--- src/rtl/fb_arbiter.sv ---
// Frame-buffer SDRAM arbiter: streams video line reads over Avalon-MM and
// slips in game-logic writes, with a starvation bound on pending writes.
module fb_arbiter #(
    parameter int ADDR_W     = 24,
    parameter int DATA_W     = 16,
    parameter int LINE_WORDS = 160,
    parameter int MAX_OUT    = 4,
    parameter int STARVE_MAX = 8
) (
    input  logic              clk_clk,
    input  logic              reset_reset_n,
    input  logic              vid_req,
    input  logic [ADDR_W-1:0] vid_base,
    output logic              vid_busy,
    output logic [DATA_W-1:0] vid_data,
    output logic              vid_valid,
    input  logic              wr_valid,
    input  logic [ADDR_W-1:0] wr_addr,
    input  logic [DATA_W-1:0] wr_data,
    output logic              wr_ready,
    output logic [ADDR_W-1:0] avm_address,
    output logic              avm_read,
    output logic              avm_write,
    output logic [DATA_W-1:0] avm_writedata,
    input  logic              avm_waitrequest,
    input  logic [DATA_W-1:0] avm_readdata,
    input  logic              avm_readdatavalid,
    output logic              err
);

    localparam int CNT_W = $clog2(LINE_WORDS + 1);
    localparam int OUT_W = $clog2(MAX_OUT + 1);
    localparam int STV_W = $clog2(STARVE_MAX + 1);

    localparam logic [CNT_W-1:0] LINE_C = CNT_W'(LINE_WORDS);
    localparam logic [CNT_W-1:0] LAST_C = CNT_W'(LINE_WORDS - 1);
    localparam logic [OUT_W-1:0] OUT_C  = OUT_W'(MAX_OUT);
    localparam logic [STV_W-1:0] STV_C  = STV_W'(STARVE_MAX);

    typedef enum logic [1:0] {
        ST_IDLE = 2'd0,
        ST_VID  = 2'd1,
        ST_WR   = 2'd2
    } state_t;

    state_t             state_r, state_s;
    logic [ADDR_W-1:0]  base_r, base_s;
    logic [CNT_W-1:0]   issued_r, issued_s;
    logic [CNT_W-1:0]   returned_r, returned_s;
    logic [OUT_W-1:0]   outstanding_r, outstanding_s;
    logic [STV_W-1:0]   starve_r, starve_s;
    logic               busy_s;
    logic               rd_accept_s, wr_accept_s, rdv_ok_s, held_s, start_s;
    logic               rd_elig_s, wr_elig_s;
    logic               read_s, write_s;
    logic [ADDR_W-1:0]  addr_s;
    logic [DATA_W-1:0]  wdata_s;

    assign rd_accept_s = (state_r == ST_VID) && !avm_waitrequest;
    assign wr_accept_s = (state_r == ST_WR) && !avm_waitrequest;
    assign held_s      = (state_r != ST_IDLE) && avm_waitrequest;
    assign rdv_ok_s    = avm_readdatavalid && (outstanding_r != OUT_W'(0));
    assign start_s     = vid_req && !vid_busy;
    // The write handshake completes in the same cycle the controller takes it.
    assign wr_ready    = wr_accept_s;

    // Next values of the line and flow-control counters.
    always_comb begin
        base_s        = base_r;
        issued_s      = issued_r;
        returned_s    = returned_r;
        busy_s        = vid_busy;
        outstanding_s = outstanding_r;
        starve_s      = starve_r;
        if (start_s) begin
            base_s     = vid_base;
            issued_s   = CNT_W'(0);
            returned_s = CNT_W'(0);
            busy_s     = 1'b1;
        end else begin
            if (rd_accept_s) begin
                issued_s = issued_r + CNT_W'(1);
            end else begin
                issued_s = issued_r;
            end
            if (vid_busy && rdv_ok_s) begin
                returned_s = returned_r + CNT_W'(1);
                busy_s     = (returned_r != LAST_C);
            end else begin
                returned_s = returned_r;
            end
        end
        case ({rd_accept_s, rdv_ok_s})
            2'b10:   outstanding_s = outstanding_r + OUT_W'(1);
            2'b01:   outstanding_s = outstanding_r - OUT_W'(1);
            default: outstanding_s = outstanding_r;
        endcase
        if (!wr_valid || wr_accept_s) begin
            starve_s = STV_W'(0);
        end else if (rd_accept_s && (starve_r != STV_C)) begin
            starve_s = starve_r + STV_W'(1);
        end else begin
            starve_s = starve_r;
        end
    end

    // Eligibility is judged on post-update counters so commands can run back to back;
    // wr_valid is stale during its own acceptance cycle and is masked there.
    assign rd_elig_s = busy_s && (issued_s < LINE_C) && (outstanding_s < OUT_C);
    assign wr_elig_s = wr_valid && !wr_accept_s;

    // Next-state: a held command stays put, otherwise arbitrate.
    always_comb begin
        state_s = state_r;
        if (held_s) begin
            state_s = state_r;
        end else if (wr_elig_s && (!rd_elig_s || (starve_s == STV_C))) begin
            state_s = ST_WR;
        end else if (rd_elig_s) begin
            state_s = ST_VID;
        end else begin
            state_s = ST_IDLE;
        end
    end

    // Next command outputs; payload only changes when a new command is chosen.
    always_comb begin
        read_s  = 1'b0;
        write_s = 1'b0;
        addr_s  = avm_address;
        wdata_s = avm_writedata;
        case (state_s)
            ST_VID: begin
                read_s = 1'b1;
                if (!held_s) begin
                    addr_s = base_s + ADDR_W'(issued_s);
                end else begin
                    addr_s = avm_address;
                end
            end
            ST_WR: begin
                write_s = 1'b1;
                if (!held_s) begin
                    addr_s  = wr_addr;
                    wdata_s = wr_data;
                end else begin
                    addr_s  = avm_address;
                    wdata_s = avm_writedata;
                end
            end
            default: begin
                read_s  = 1'b0;
                write_s = 1'b0;
            end
        endcase
    end

    // State register.
    always_ff @(posedge clk_clk or negedge reset_reset_n) begin
        if (!reset_reset_n) begin
            state_r <= ST_IDLE;
        end else begin
            state_r <= state_s;
        end
    end

    // Counter registers.
    always_ff @(posedge clk_clk or negedge reset_reset_n) begin
        if (!reset_reset_n) begin
            base_r        <= {ADDR_W{1'b0}};
            issued_r      <= {CNT_W{1'b0}};
            returned_r    <= {CNT_W{1'b0}};
            outstanding_r <= {OUT_W{1'b0}};
            starve_r      <= {STV_W{1'b0}};
            vid_busy      <= 1'b0;
        end else begin
            base_r        <= base_s;
            issued_r      <= issued_s;
            returned_r    <= returned_s;
            outstanding_r <= outstanding_s;
            starve_r      <= starve_s;
            vid_busy      <= busy_s;
        end
    end

    // Registered Avalon command, video return path and sticky error.
    always_ff @(posedge clk_clk or negedge reset_reset_n) begin
        if (!reset_reset_n) begin
            avm_read      <= 1'b0;
            avm_write     <= 1'b0;
            avm_address   <= {ADDR_W{1'b0}};
            avm_writedata <= {DATA_W{1'b0}};
            vid_valid     <= 1'b0;
            vid_data      <= {DATA_W{1'b0}};
            err           <= 1'b0;
        end else begin
            avm_read      <= read_s;
            avm_write     <= write_s;
            avm_address   <= addr_s;
            avm_writedata <= wdata_s;
            vid_valid     <= rdv_ok_s;
            vid_data      <= rdv_ok_s ? avm_readdata : vid_data;
            err           <= err | (avm_readdatavalid && (outstanding_r == OUT_W'(0)));
        end
    end

endmodule

--- config.mk ---
export PLATFORM = asap7
export DESIGN_NAME = fb_arbiter
export DESIGN_NICKNAME = d
export VERILOG_FILES = /design/src/rtl/fb_arbiter.sv
export SDC_FILE = /design/constraint.sdc
export NUM_CORES = 1
export LEC_CHECK = 0
export BUFFER_PORTS_ARGS = -buffer_cell BUFx2_ASAP7_75t_R
export CORE_MARGIN = 1.5
export CORE_UTILIZATION = 52
export CORNER = BC
export CTS_BUF_LIST = BUFx8_ASAP7_75t_R
export DETAILED_ROUTE_END_ITERATION = 7
export PLACE_DENSITY = 0.84
export SLEW_MARGIN = 10
export SYNTH_ARGS = -nofsm -noshare
export SYNTH_HDL_FRONTEND = slang
export SYNTH_SLANG_ARGS = --single-unit
--- constraint.sdc ---
# times in ps, capacitances in fF
create_clock -name clk_clk -period 350 [get_ports clk_clk]
set_input_delay 70 -clock clk_clk [delete_from_list [all_inputs] [get_ports clk_clk]]
set_output_delay 70 -clock clk_clk [all_outputs]
set_load 2 [all_outputs]
==> impl_summary.log, run 1 <==
[metrics] run status: completed
[metrics] Critical path origin: state_r[0]
[metrics] DIE WIDTH: approximately 16 um
[metrics] Clock Skew: about 5.1 ps
[metrics] total overflow reported by the global router: 0
[metrics] total of cells resized after clock tree synthesis: 0
[metrics] final cell area excluding filler cells: around 120 um2
[metrics] Internal Pwr Total: approximately 1.7 mW
[metrics] detailed-router iteration count before antenna repair: 4
[metrics] effective utilization at floorplan: 0.536
[metrics] Remaining DRCs: 0
[metrics] Die Outline Area: approximately 270 um2
[metrics] Critical Path Sink Type: flip-flop
[metrics] maximum clock rate: about 2900 MHz
[metrics] CTS Root Buffer Type: BUFx8_ASAP7_75t_R
[metrics] share of the synthesized area in compound gates (AO/OA/AOI/OAI): 0.208
[metrics] number of H-tree levels: 3
[metrics] hold violation count in the final report: 0
[metrics] portion of total power attributed to sequential cells: 0.313
[metrics] minimum period implied by the final worst setup slack: between 300 and 400 ps
[metrics] max_cap viols: 0
[metrics] Worst Path Max Fanout: 7
[metrics] unrepaired setup endpoints after global routing: no
[metrics] routed length on M2: roughly 730 um
[metrics] Num CTS Buffers: 9
[metrics] final-report max-slew violation count: 0
[metrics] Routed WL per cell: 1.99 um
[metrics] cell leakage power: around 60 nW
[metrics] total standard cell area after synthesis: between 90 and 100 um2
[metrics] proportion of synthesized chip area in sequential cells: 0.452
[metrics] proportion of power drawn by the clock network: 0.116
[metrics] Yosys cell types: 43
[metrics] xor-xnor portion of the synthesized cell area: 0.0454
[metrics] HPWL after DPL: around 1600 um
[metrics] Slew @ Worst Pin: around 170 ps
[metrics] most instantiated flip-flop cell in the synthesis netlist: DFFASRHQNx1_ASAP7_75t_R
[metrics] type of element launching the critical path: flip-flop
[metrics] fraction of the mapped netlist area in adder cells: 0.00221
[metrics] final total negative setup slack: 0 ps
[metrics] antenna violation net count after detailed routing: 0
[metrics] share of final-layout standard cells stronger than drive strength 1: 0.393
[metrics] max-slew headroom at the worst pin: 0.481
[metrics] via count of the first global-routing pass: 6496
[metrics] Pwr Density: between 20000 and 25000 nW/um2
[metrics] crit path DAT: approximately 370 ps
[metrics] I/O Buffers: approximately 150
[metrics] source-to-sink clock delay at the later pin of the worst-skew pair: 45 ps
[metrics] average vias per placed instance: around 6.8
[metrics] net switching fraction of the power: 0.379
[metrics] number of diodes: 0
[metrics] most common cell after layout, fill and taps aside: BUFx2_ASAP7_75t_R
[metrics] yosys warns: 1
[metrics] P&R area growth vs syn: 25.4%
[metrics] Cell Area, Placed: 113 um2
[metrics] asr flop ratio synth: 1.00
[metrics] part of the cycle the worst path needs: 0.980
[metrics] number of buffers on the longest clock path: 2
[metrics] number of ports placed on the die boundary: approximately 150
[metrics] Initial DRC Count: about 160
[metrics] fin nets: 1023
[metrics] placeable core area: ~170 um2
[metrics] worst-case setup margin in the final layout: a little under 7 ps
[metrics] gate count after technology mapping: approximately 650
[metrics] worst min-delay path category: in -> reg
[metrics] simple logic cell fraction of the synthesized area: 0.207
[metrics] GPL Wtd Cong: about 0.56
[metrics] global-route wire length before repair: 3250 um
[metrics] Worst Path Class, Setup: reg -> reg
[metrics] setup violation total in the final timing report: 0
[metrics] switching power: 1.02 mW
[metrics] startpoint of the worst register-to-register path: state_r[0]
[metrics] clk slew on worst S/H paths: about 20 ps
[metrics] vias after detailed routing: around 7000
[metrics] most frequent cells in the layout: BUFx2_ASAP7_75t_R, DFFASRHQNx1_ASAP7_75t_R, TIEHIx1_ASAP7_75t_R
[metrics] CP required: 379 ps
[metrics] startpoint of the lowest-slack hold path: avm_readdata[6]
[metrics] total number of clock tree sinks: 110
[metrics] count of fill cells added during filler insertion: 904
[metrics] setup slack after placement: -13.7 ps
[metrics] main combinational cell family by area after synthesis: compound AO/OA/AOI/OAI gates
[metrics] synthesis-stage register bit count: 110
[metrics] total track usage: 0.0941
[metrics] Comb pwr share: 0.571
[metrics] total wire length: between 2000 and 2500 um
[metrics] worst vdd rail ir drop: around 6500 uV
[metrics] syn avg cell area: between 0.1 and 0.15 um2
[metrics] placement row count: 48
[metrics] M4 layer wire length in the routed design: approximately 270 um
[metrics] pin count of the biggest net entering global routing: 111
[metrics] wire length on M3: between 900 and 1000 um
[metrics] DIE HEIGHT: about 16 um
[metrics] TritonCTS clock tree: done
-- kinds of logic after synthesis --
kind of cell | after synthesis
AOI/OAI and AO/OA | 163
xor gates and xnor gates | 26
adders and majority gates | 1
buffers and inverters | 144
DFF | 110
other | 1
and+or+nand+nor | 206
-- metrics by stage --
step | hold slack (ps) | power (mW) | utilization | instances
after global placement | 39.3 | 2.36 | 0.655 | 1020
after floorplan | 38.0 | 2.02 | - | 760
final | 33.9 | 2.69 | 0.671 | 1037
after global routing | 32.5 | 2.78 | 0.671 | 1037
after CTS | 35.9 | 2.69 | 0.671 | 1036
after detailed placement | 39.9 | 2.38 | 0.655 | 1020
-- sequential cells by signal (all words and copies together), names as in the netlist, 2 cells and up --
name	flops
avm_writedata	16
returned_r	8
starve_r	4
avm_address	24
vid_data	16
outstanding_r	3
base_r	24
state_r	2
issued_r	8
-- worst max-delay path: stages, from the launching register on --
cell and delay (ps):
DFFASRHQNx1_ASAP7_75t_R 55, OR2x6_ASAP7_75t_R 27, OA21x2_ASAP7_75t_R 19, OR4x1_ASAP7_75t_R 26, INVx1_ASAP7_75t_R 12, FAx1_ASAP7_75t_R 18
AO21x1_ASAP7_75t_R 21, AO221x1_ASAP7_75t_R 21, AO32x1_ASAP7_75t_R 25, OAI21x1_ASAP7_75t_R 25, AND4x1_ASAP7_75t_R 29, XOR2x2_ASAP7_75t_R 25
OA222x2_ASAP7_75t_R 24
-- cell type report --
class / count / area [um2] / area share
clock inverters: 7 / 1.09 / 0.00946
clock buffers: 9 / 1.57 / 0.0136
flip-flops and latches: 110 / 41.7 / 0.361
inverters: 101 / 4.45 / 0.0385
tie cells: 110 / 4.81 / 0.0416
well taps: 96 / 2.80 / 0.0242
repair buffers: 208 / 16.5 / 0.142
multi-input cells: 396 / 42.7 / 0.369
-- power by group through the flow --
stage,Clock (mW),Combinational (mW),Sequential (mW)
final,0.311,1.54,0.841
after detailed placement,0,1.53,0.851
after global placement,0,1.52,0.848
after floorplan,0,1.20,0.818
after global routing,0.327,1.60,0.852
after CTS,0.312,1.54,0.842
-- metal layers --
layer	vias to the layer above	track usage	part of all wire
M7	-	0	0
M1	2651	-	-
M5	0	0.0290	0.047
M2	3782	0.215	0.36
M3	520	0.184	0.47
M6	0	0	0
M4	83	0.0326	0.13
-- path summary, 6_finish.rpt --
check | slack, ps | endpoint | cells after the start
hold / removal | 34 | vid_data[6] | 2
max in group asynchronous | 253 | returned_r[5] | 2
hold reg to reg | 41 | avm_address[4] | 1
min in group asynchronous | 49 | avm_writedata[5] | 2
setup / recovery | 7 | avm_address[13] | 12
setup reg to reg | 7 | avm_address[13] | 12
-- synth_stat cells, drive strengths merged (7+ instances only) --
cell type	instances	area share
AND2	33	0.031
AND3	26	0.025
AND4	14	0.015
AO21	60	0.057
AO222	11	0.021
BUF	43	0.037
DFFASRHQN	110	0.45
INV	101	0.048
NAND2	35	0.033
NOR2	39	0.037
OA21	33	0.037
OA211	12	0.015
OA31	7	0.017
OAI21	10	0.013
OR2	12	0.011
OR3	19	0.018
OR4	17	0.019
XNOR2	16	0.028
XOR2	10	0.017
-- repair_timing --
action / in CTS / in global routing
endpoints found under the setup margin: 0 / 4
setup buffers: 0 / 1
hold buffers: 0 / 0
Note: power is estimated with default switching activity, not from simulation.
==> inputs of run 2 (changes only) <==
Settings changed: CORE_MARGIN 1.5 to 1, CORE_UTILIZATION 52 to 55, PLACE_DENSITY 0.84 to 0.85.
Clock period 350 ps to 360 ps, I/O delays scaled along.
==> impl_summary.log, run 2 (synthesis gave the netlist of run 1 again) <==
[metrics] Remaining DRCs: 0 (unchanged)
[metrics] share of final-layout standard cells stronger than drive strength 1: 0.386 (-0.00718)
[metrics] cell family with most CP delay: compound AO/OA/AOI/OAI gates
[metrics] CTS Root Buffer Type: BUFx8_ASAP7_75t_R
[metrics] antenna violation net count after detailed routing: 0 (unchanged)
[metrics] total track usage: 0.107 (+0.0133)
[metrics] most common cell after layout, fill and taps aside: BUFx2_ASAP7_75t_R
[metrics] number of H-tree levels: 3 (unchanged)
[metrics] crit-path most repeated cell: OAI21x1_ASAP7_75t_R
[metrics] worst vdd rail ir drop: 4910 uV (-24%)
[metrics] GPL Wtd Cong: 0.584 (+4.0%)
[metrics] final-report max-slew violation count: 0 (unchanged)
[metrics] Hold Buf Count CTS: 0 (unchanged)
[metrics] minimum period implied by the final worst setup slack: 341 ps (-1.68 ps)
[metrics] clk slew on worst S/H paths: 16 ps (-4 ps)
[metrics] Largest regs: avm_address (24), base_r (24)
[metrics] top layer used by detailed routing: M5
[metrics] number of ports placed on the die boundary: 148 (unchanged)
[metrics] type of element launching the critical path: flip-flop
[metrics] worst min-delay path category: in -> reg
[metrics] max-slew headroom at the worst pin: 0.604 (+0.123)
[metrics] crit path DAT: 371 ps (-2 ps)
[metrics] setup slack after placement: -2.26 ps (+11.4 ps)
[metrics] Slew @ Worst Pin: 127 ps (-39.4 ps)
[metrics] P&R area growth vs syn: 23.8%
[metrics] cell leakage power: 57.9 nW (-2.2%)
[metrics] global-route wire length before repair: 3130 um (-3.7%)
[metrics] DIE WIDTH: 14.9 um (-8.4%)
[metrics] I/O Buffers: 147 (unchanged)
[metrics] fin nets: 1012 (-1.1%)
[metrics] Num CTS Buffers: 9 (unchanged)
[metrics] Buffers & Inverters on Critical Path: 1 (unchanged)
[metrics] via count of the first global-routing pass: 6461 (-0.54%)
[metrics] setup repair bufs after CTS: 0 (unchanged)
[metrics] number of buffers on the longest clock path: 2 (unchanged)
[metrics] DIE HEIGHT: 14.9 um (-8.4%)
[metrics] vias after detailed routing: 6954 (-1.2%)
[metrics] unrepaired setup endpoints after global routing: no
[metrics] Critical Path Sink Type: flip-flop
[metrics] average vias per placed instance: 6.79 (about the same)
[metrics] total overflow reported by the global router: 0 (unchanged)
[metrics] total number of clock tree sinks: 110 (unchanged)
[metrics] M4 layer wire length in the routed design: 238 um (-11%)
[metrics] CP required: 389 ps (+10 ps)
[metrics] effective utilization at floorplan: 0.563 (+0.0274)
[metrics] part of the cycle the worst path needs: 0.948 (-0.0319)
[metrics] total wire length: 1970 um (-4.4%)
[metrics] Routed WL per cell: 1.92 um (-3.2%)
[metrics] wire length on M3: 964 um (+0.31%)
[metrics] placeable core area: 164 um2 (-4.9%)
[metrics] final total negative setup slack: 0 ps (unchanged)
[metrics] HPWL after DPL: 1530 um (-3.6%)
[metrics] most frequent cells in the layout: BUFx2_ASAP7_75t_R, DFFASRHQNx1_ASAP7_75t_R, TIEHIx1_ASAP7_75t_R
[metrics] run status: completed
[metrics] worst-case setup margin in the final layout: 18.6 ps (+11.7 ps)
[metrics] TritonCTS clock tree: done
[metrics] hold violation count in the final report: 0 (unchanged)
[metrics] Worst Path Class, Setup: reg -> reg
[metrics] Die Outline Area: 223 um2 (-16%)
[metrics] setup violation total in the final timing report: 0 (unchanged)
[metrics] cell breakdown of the critical path: OR2x6, OR5x1, OAI21x1, FAx1, AO21x1, AO221x1, AO32x1, OAI21x1, BUFx6f, AND4x1, XOR2x2, AO222x2
[metrics] library cell contributing the largest single delay on the critical path: DFFASRHQNx1_ASAP7_75t_R
[metrics] max_cap viols: 0 (unchanged)
[metrics] Initial DRC Count: 227 (+46%)
[metrics] maximum clock rate: 2930 MHz (+0.49%)
[metrics] Pwr Density: 22700 nW/um2 (-2.5%)
[metrics] routed length on M2: 684 um (-6.8%)
[metrics] placement row count: 47 (-2.1%)
[metrics] total of cells resized after clock tree synthesis: 0 (unchanged)
[metrics] detailed-router iteration count before antenna repair: 4 (unchanged)
[metrics] worst stage delay on the critical path: 59 ps (+3 ps)
[metrics] number of diodes: 0 (unchanged)
[metrics] Clock Skew: 3.88 ps (-1.20 ps)
[metrics] source-to-sink clock delay at the later pin of the worst-skew pair: 44 ps (-2 ps)
[metrics] pin count of the biggest net entering global routing: 60 (-46%)
[metrics] Worst Path Max Fanout: 7 (unchanged)
==> run 2: cell count changes in the layout (fill, tap and decap cells not counted) <==
cell / delta
INVx2_ASAP7_75t_R: -1
INVx3_ASAP7_75t_R: +1
CKINVDCx8_ASAP7_75t_R: +1
CKINVDCx6p67_ASAP7_75t_R: -2
BUFx6f_ASAP7_75t_R: -3
BUFx3_ASAP7_75t_R: -8
INVx5_ASAP7_75t_R: +1
==> run 2: worst paths after layout <==
check / start / end / slack [ps] / cells after the start
max: state_r[0] / avm_address[16] / 19 / 12
min: avm_readdata[2] / vid_data[2] / 40 / 2
max reg2reg: state_r[0] / avm_address[16] / 19 / 12
min reg2reg: avm_address[1] / avm_address[1] / 41 / 1
max in group asynchronous: reset_reset_n / returned_r[3] / 231 / 2
min in group asynchronous: reset_reset_n / avm_address[2] / 42 / 1
==> run 2: through the flow <==
step | cell area [um2] | hold WS (ps) | power (mW) | utilization | cells
finish | 114 | 39.7 | 2.59 | 0.697 | 1024
global route | 114 | 37.6 | 2.67 | 0.697 | 1024
CTS | 114 | 38.4 | 2.59 | 0.697 | 1024
detailed placement | 112 | 39.9 | 2.29 | 0.682 | 1008
global placement | 112 | 39.3 | 2.27 | 0.682 | 1008
floorplan | 97.2 | 38.0 | 1.96 | - | 760
==> run 2: metal layers <==
| layer | GRT usage | up-vias |
|---|---|---|
| M6 | 0 | 0 |
| M7 | 0 | - |
| M3 | 0.216 | 543 |
| M4 | 0.0269 | 92 |
| M5 | 0.0332 | 0 |
| M2 | 0.250 | 3690 |
| M1 | - | 2629 |
==> run 2: cell type report <==
type	count	area [um2]
sequential	110	41.7
tie	110	4.81
clock inverter	7	0.831
timing repair buffer	197	15.3
clock buffer	9	1.57
tap	94	2.74
inverter	101	4.45
multi-input combinational	396	42.7
fill	860	49.6
==> run 2: power by group <==
part / switching [mW] / internal, mW / total [mW]
sequential: 0.130 / 0.691 / 0.821
clock: 0.173 / 0.127 / 0.300
combinational: 0.681 / 0.784 / 1.46
total: 0.984 / 1.60 / 2.59
==> inputs of run 3 (changes only) <==
Settings changed: PLACE_DENSITY 0.85 to 0.8.
==> impl_summary.log, run 3 (synthesis gave the netlist of run 1 again) <==
[metrics] run status: completed
[metrics] Clock Skew: 3.44 ps (-0.439 ps)
[metrics] terminus of the critical flop-to-flop path: avm_address[23]
[metrics] startpoint of the worst register-to-register path: issued_r[2]
[metrics] Slew @ Worst Pin: 118 ps (-9.05 ps)
[metrics] worst min-delay path category: in -> reg
[metrics] Critical Path Sink Type: flip-flop
[metrics] source-to-sink clock delay at the later pin of the worst-skew pair: 43 ps (about the same)
[metrics] CTS Root Buffer Type: BUFx8_ASAP7_75t_R
[metrics] number of buffers on the longest clock path: 2 (unchanged)
[metrics] library cell contributing the largest single delay on the critical path: DFFASRHQNx1_ASAP7_75t_R
[metrics] count of fill cells added during filler insertion: 848 (-1.4%)
[metrics] Initial DRC Count: 182 (-20%)
[metrics] Num CTS Buffers: 9 (unchanged)
[metrics] worst-case setup margin in the final layout: 13.4 ps (-5.23 ps)
[metrics] Die Outline Area: 223 um2 (unchanged)
[metrics] HPWL after DPL: 1580 um (+3.1%)
[metrics] Largest regs: avm_address (24), base_r (24)
[metrics] total overflow reported by the global router: 0 (unchanged)
[metrics] DIE WIDTH: 14.9 um (unchanged)
[metrics] total number of clock tree sinks: 110 (unchanged)
[metrics] GPL Wtd Cong: 0.607 (+3.9%)
[metrics] number of instances in the placed design: 1009 (+0.099%)
[metrics] count of cells along the worst register-to-register path: 10 (-2)
[metrics] most common cell after layout, fill and taps aside: BUFx2_ASAP7_75t_R
[metrics] minimum period implied by the final worst setup slack: 347 ps (+5.23 ps)
[metrics] detailed-router iteration count before antenna repair: 4 (unchanged)
[metrics] total track usage: 0.110 (+0.00291)
[metrics] max-slew headroom at the worst pin: 0.632 (+0.0283)
[metrics] number of H-tree levels: 3 (unchanged)
[metrics] Cell Area, Placed: 112 um2 (+0.18%)
[metrics] most frequent cells in the layout: BUFx2_ASAP7_75t_R, DFFASRHQNx1_ASAP7_75t_R, TIEHIx1_ASAP7_75t_R
[metrics] sum of internal, switching and leakage power: 2.61 mW (+0.75%)
[metrics] max_cap viols: 0 (unchanged)
[metrics] setup repair bufs after CTS: 0 (unchanged)
[metrics] type of element launching the critical path: flip-flop
[metrics] crit path DAT: 385 ps (+14 ps)
[metrics] end-of-flow core utilization: 0.700 (+0.00276)
[metrics] effective utilization at floorplan: 0.563 (unchanged)
[metrics] global-route wire length before repair: 3260 um (+4.0%)
[metrics] number of diodes: 0 (unchanged)
[metrics] total of cells resized after clock tree synthesis: 0 (unchanged)
[metrics] via count of the first global-routing pass: 6773 (+4.8%)
[metrics] flip-flop and latch area: 41.7 um2 (unchanged)
[metrics] part of the cycle the worst path needs: 0.963 (+0.0145)
[metrics] pin count of the biggest net entering global routing: 49 (-18%)
[metrics] Worst Path Class, Setup: reg -> reg
[metrics] fin nets: 1013 (+0.099%)
[metrics] share of final-layout standard cells stronger than drive strength 1: 0.387 (+0.000659)
[metrics] Worst Path Max Fanout: 7 (unchanged)
[metrics] P&R area growth vs syn: 24.3%
[metrics] cell breakdown of the critical path: OR4x1, OR3x2, OR5x1, AO21x1, OA211x2, AOI22x1, AOI21x1, OR5x1, XNOR2x1, AO222x2
[metrics] startpoint of the lowest-slack hold path: avm_readdata[1]
[metrics] placement row count: 47 (unchanged)
[metrics] average vias per placed instance: 6.91 (+1.8%)
[metrics] clk slew on worst S/H paths: 16 ps (about the same)
[metrics] Final Non-Filler Cells: 1025 (+0.098%)
[metrics] setup violation total in the final timing report: 0 (unchanged)
[metrics] Hold Buf Count CTS: 0 (unchanged)
[metrics] DIE HEIGHT: 14.9 um (unchanged)
[metrics] CP required: 398 ps (+9 ps)
[metrics] placeable core area: 164 um2 (unchanged)
[metrics] TritonCTS clock tree: done
[metrics] unrepaired setup endpoints after global routing: no
[metrics] setup slack, reg-to-reg: 13 ps (-5 ps)
[metrics] Pwr Density: 22700 nW/um2 (+0.36%)
[metrics] cell leakage power: 58.6 nW (+1.1%)
[metrics] Hold Worst Slack: 40.0 ps (+0.313 ps)
[metrics] number of ports placed on the die boundary: 148 (unchanged)
[metrics] final-report max-slew violation count: 0 (unchanged)
[metrics] hold violation count in the final report: 0 (unchanged)
[metrics] setup slack after placement: -6.18 ps (-3.92 ps)
[metrics] capturing element of the worst setup path: avm_address[23]
[metrics] maximum clock rate: 2890 MHz (-1.5%)
[metrics] vias after detailed routing: 7084 (+1.9%)
[metrics] area used by multi-input combinational logic: 42.7 um2 (unchanged)
[metrics] final cell area excluding filler cells: 115 um2 (+0.40%)
[metrics] worst stage delay on the critical path: 54 ps (-5 ps)
[metrics] total wire length: 2010 um (+2.3%)
[metrics] antenna violation net count after detailed routing: 0 (unchanged)
[metrics] worst vdd rail ir drop: 5790 uV (+18%)
[metrics] Routed WL per cell: 1.96 um (+2.2%)
[metrics] final total negative setup slack: 0 ps (unchanged)
[metrics] crit-path most repeated cell: OR5x1_ASAP7_75t_R
[metrics] Remaining DRCs: 0 (unchanged)
[metrics] Critical path origin: issued_r[2]
[metrics] I/O Buffers: 147 (unchanged)
[run 3: cell count changes in the layout (fill, tap and decap cells not counted), sizes merged]
cell,delta
BUF,+4
INV,-3
[run 3: worst min-delay path by stage]
stage          depth (start not counted)               end  slack, ps
6_report                               2       vid_data[1]         40
2_1_floorplan                          1    avm_address[4]         38
5_1_grt                                2  avm_writedata[7]         38
3_3_place_gp                           1    avm_address[4]         39
4_1_cts                                2      vid_data[15]         40
3_5_place_dp                           1    avm_address[4]         40
[run 3: area by class of cell]
| class | count | area share |
|---|---|---|
| clock buffers | 12 | 0.0183 |
| clock inverters | 4 | 0.00484 |
| inverters | 101 | 0.0388 |
| multi-input cells | 396 | 0.373 |
| flip-flops and latches | 110 | 0.364 |
| well taps | 94 | 0.0239 |
| tie cells | 110 | 0.0420 |
| repair buffers | 198 | 0.136 |
[run 3: where the power goes]
part	total [mW]	internal (mW)	switching, mW	leakage [nW]
sequential	0.817	0.691	0.126	12.9
combinational	1.47	0.783	0.687	43.6
clock	0.319	0.158	0.161	2.07
total	2.61	1.63	0.974	58.6
[run 3: worst max-delay path: cells and delay by family (launching register included)]
kind | cells | cell delay, ps
compound gates | 5 | 113
xor+xnor | 1 | 17
flops | 1 | 54
simple gates | 4 | 155
[run 3: layer usage]
metal | up-vias | wire length (um) | global-route usage
M1 | 2632 | - | -
M2 | 3826 | 677 | 0.249
M3 | 527 | 1010 | 0.228
M4 | 99 | 238 | 0.0249
M5 | 0 | 90 | 0.0382
M6 | 0 | 0 | 0
M7 | - | 0 | 0
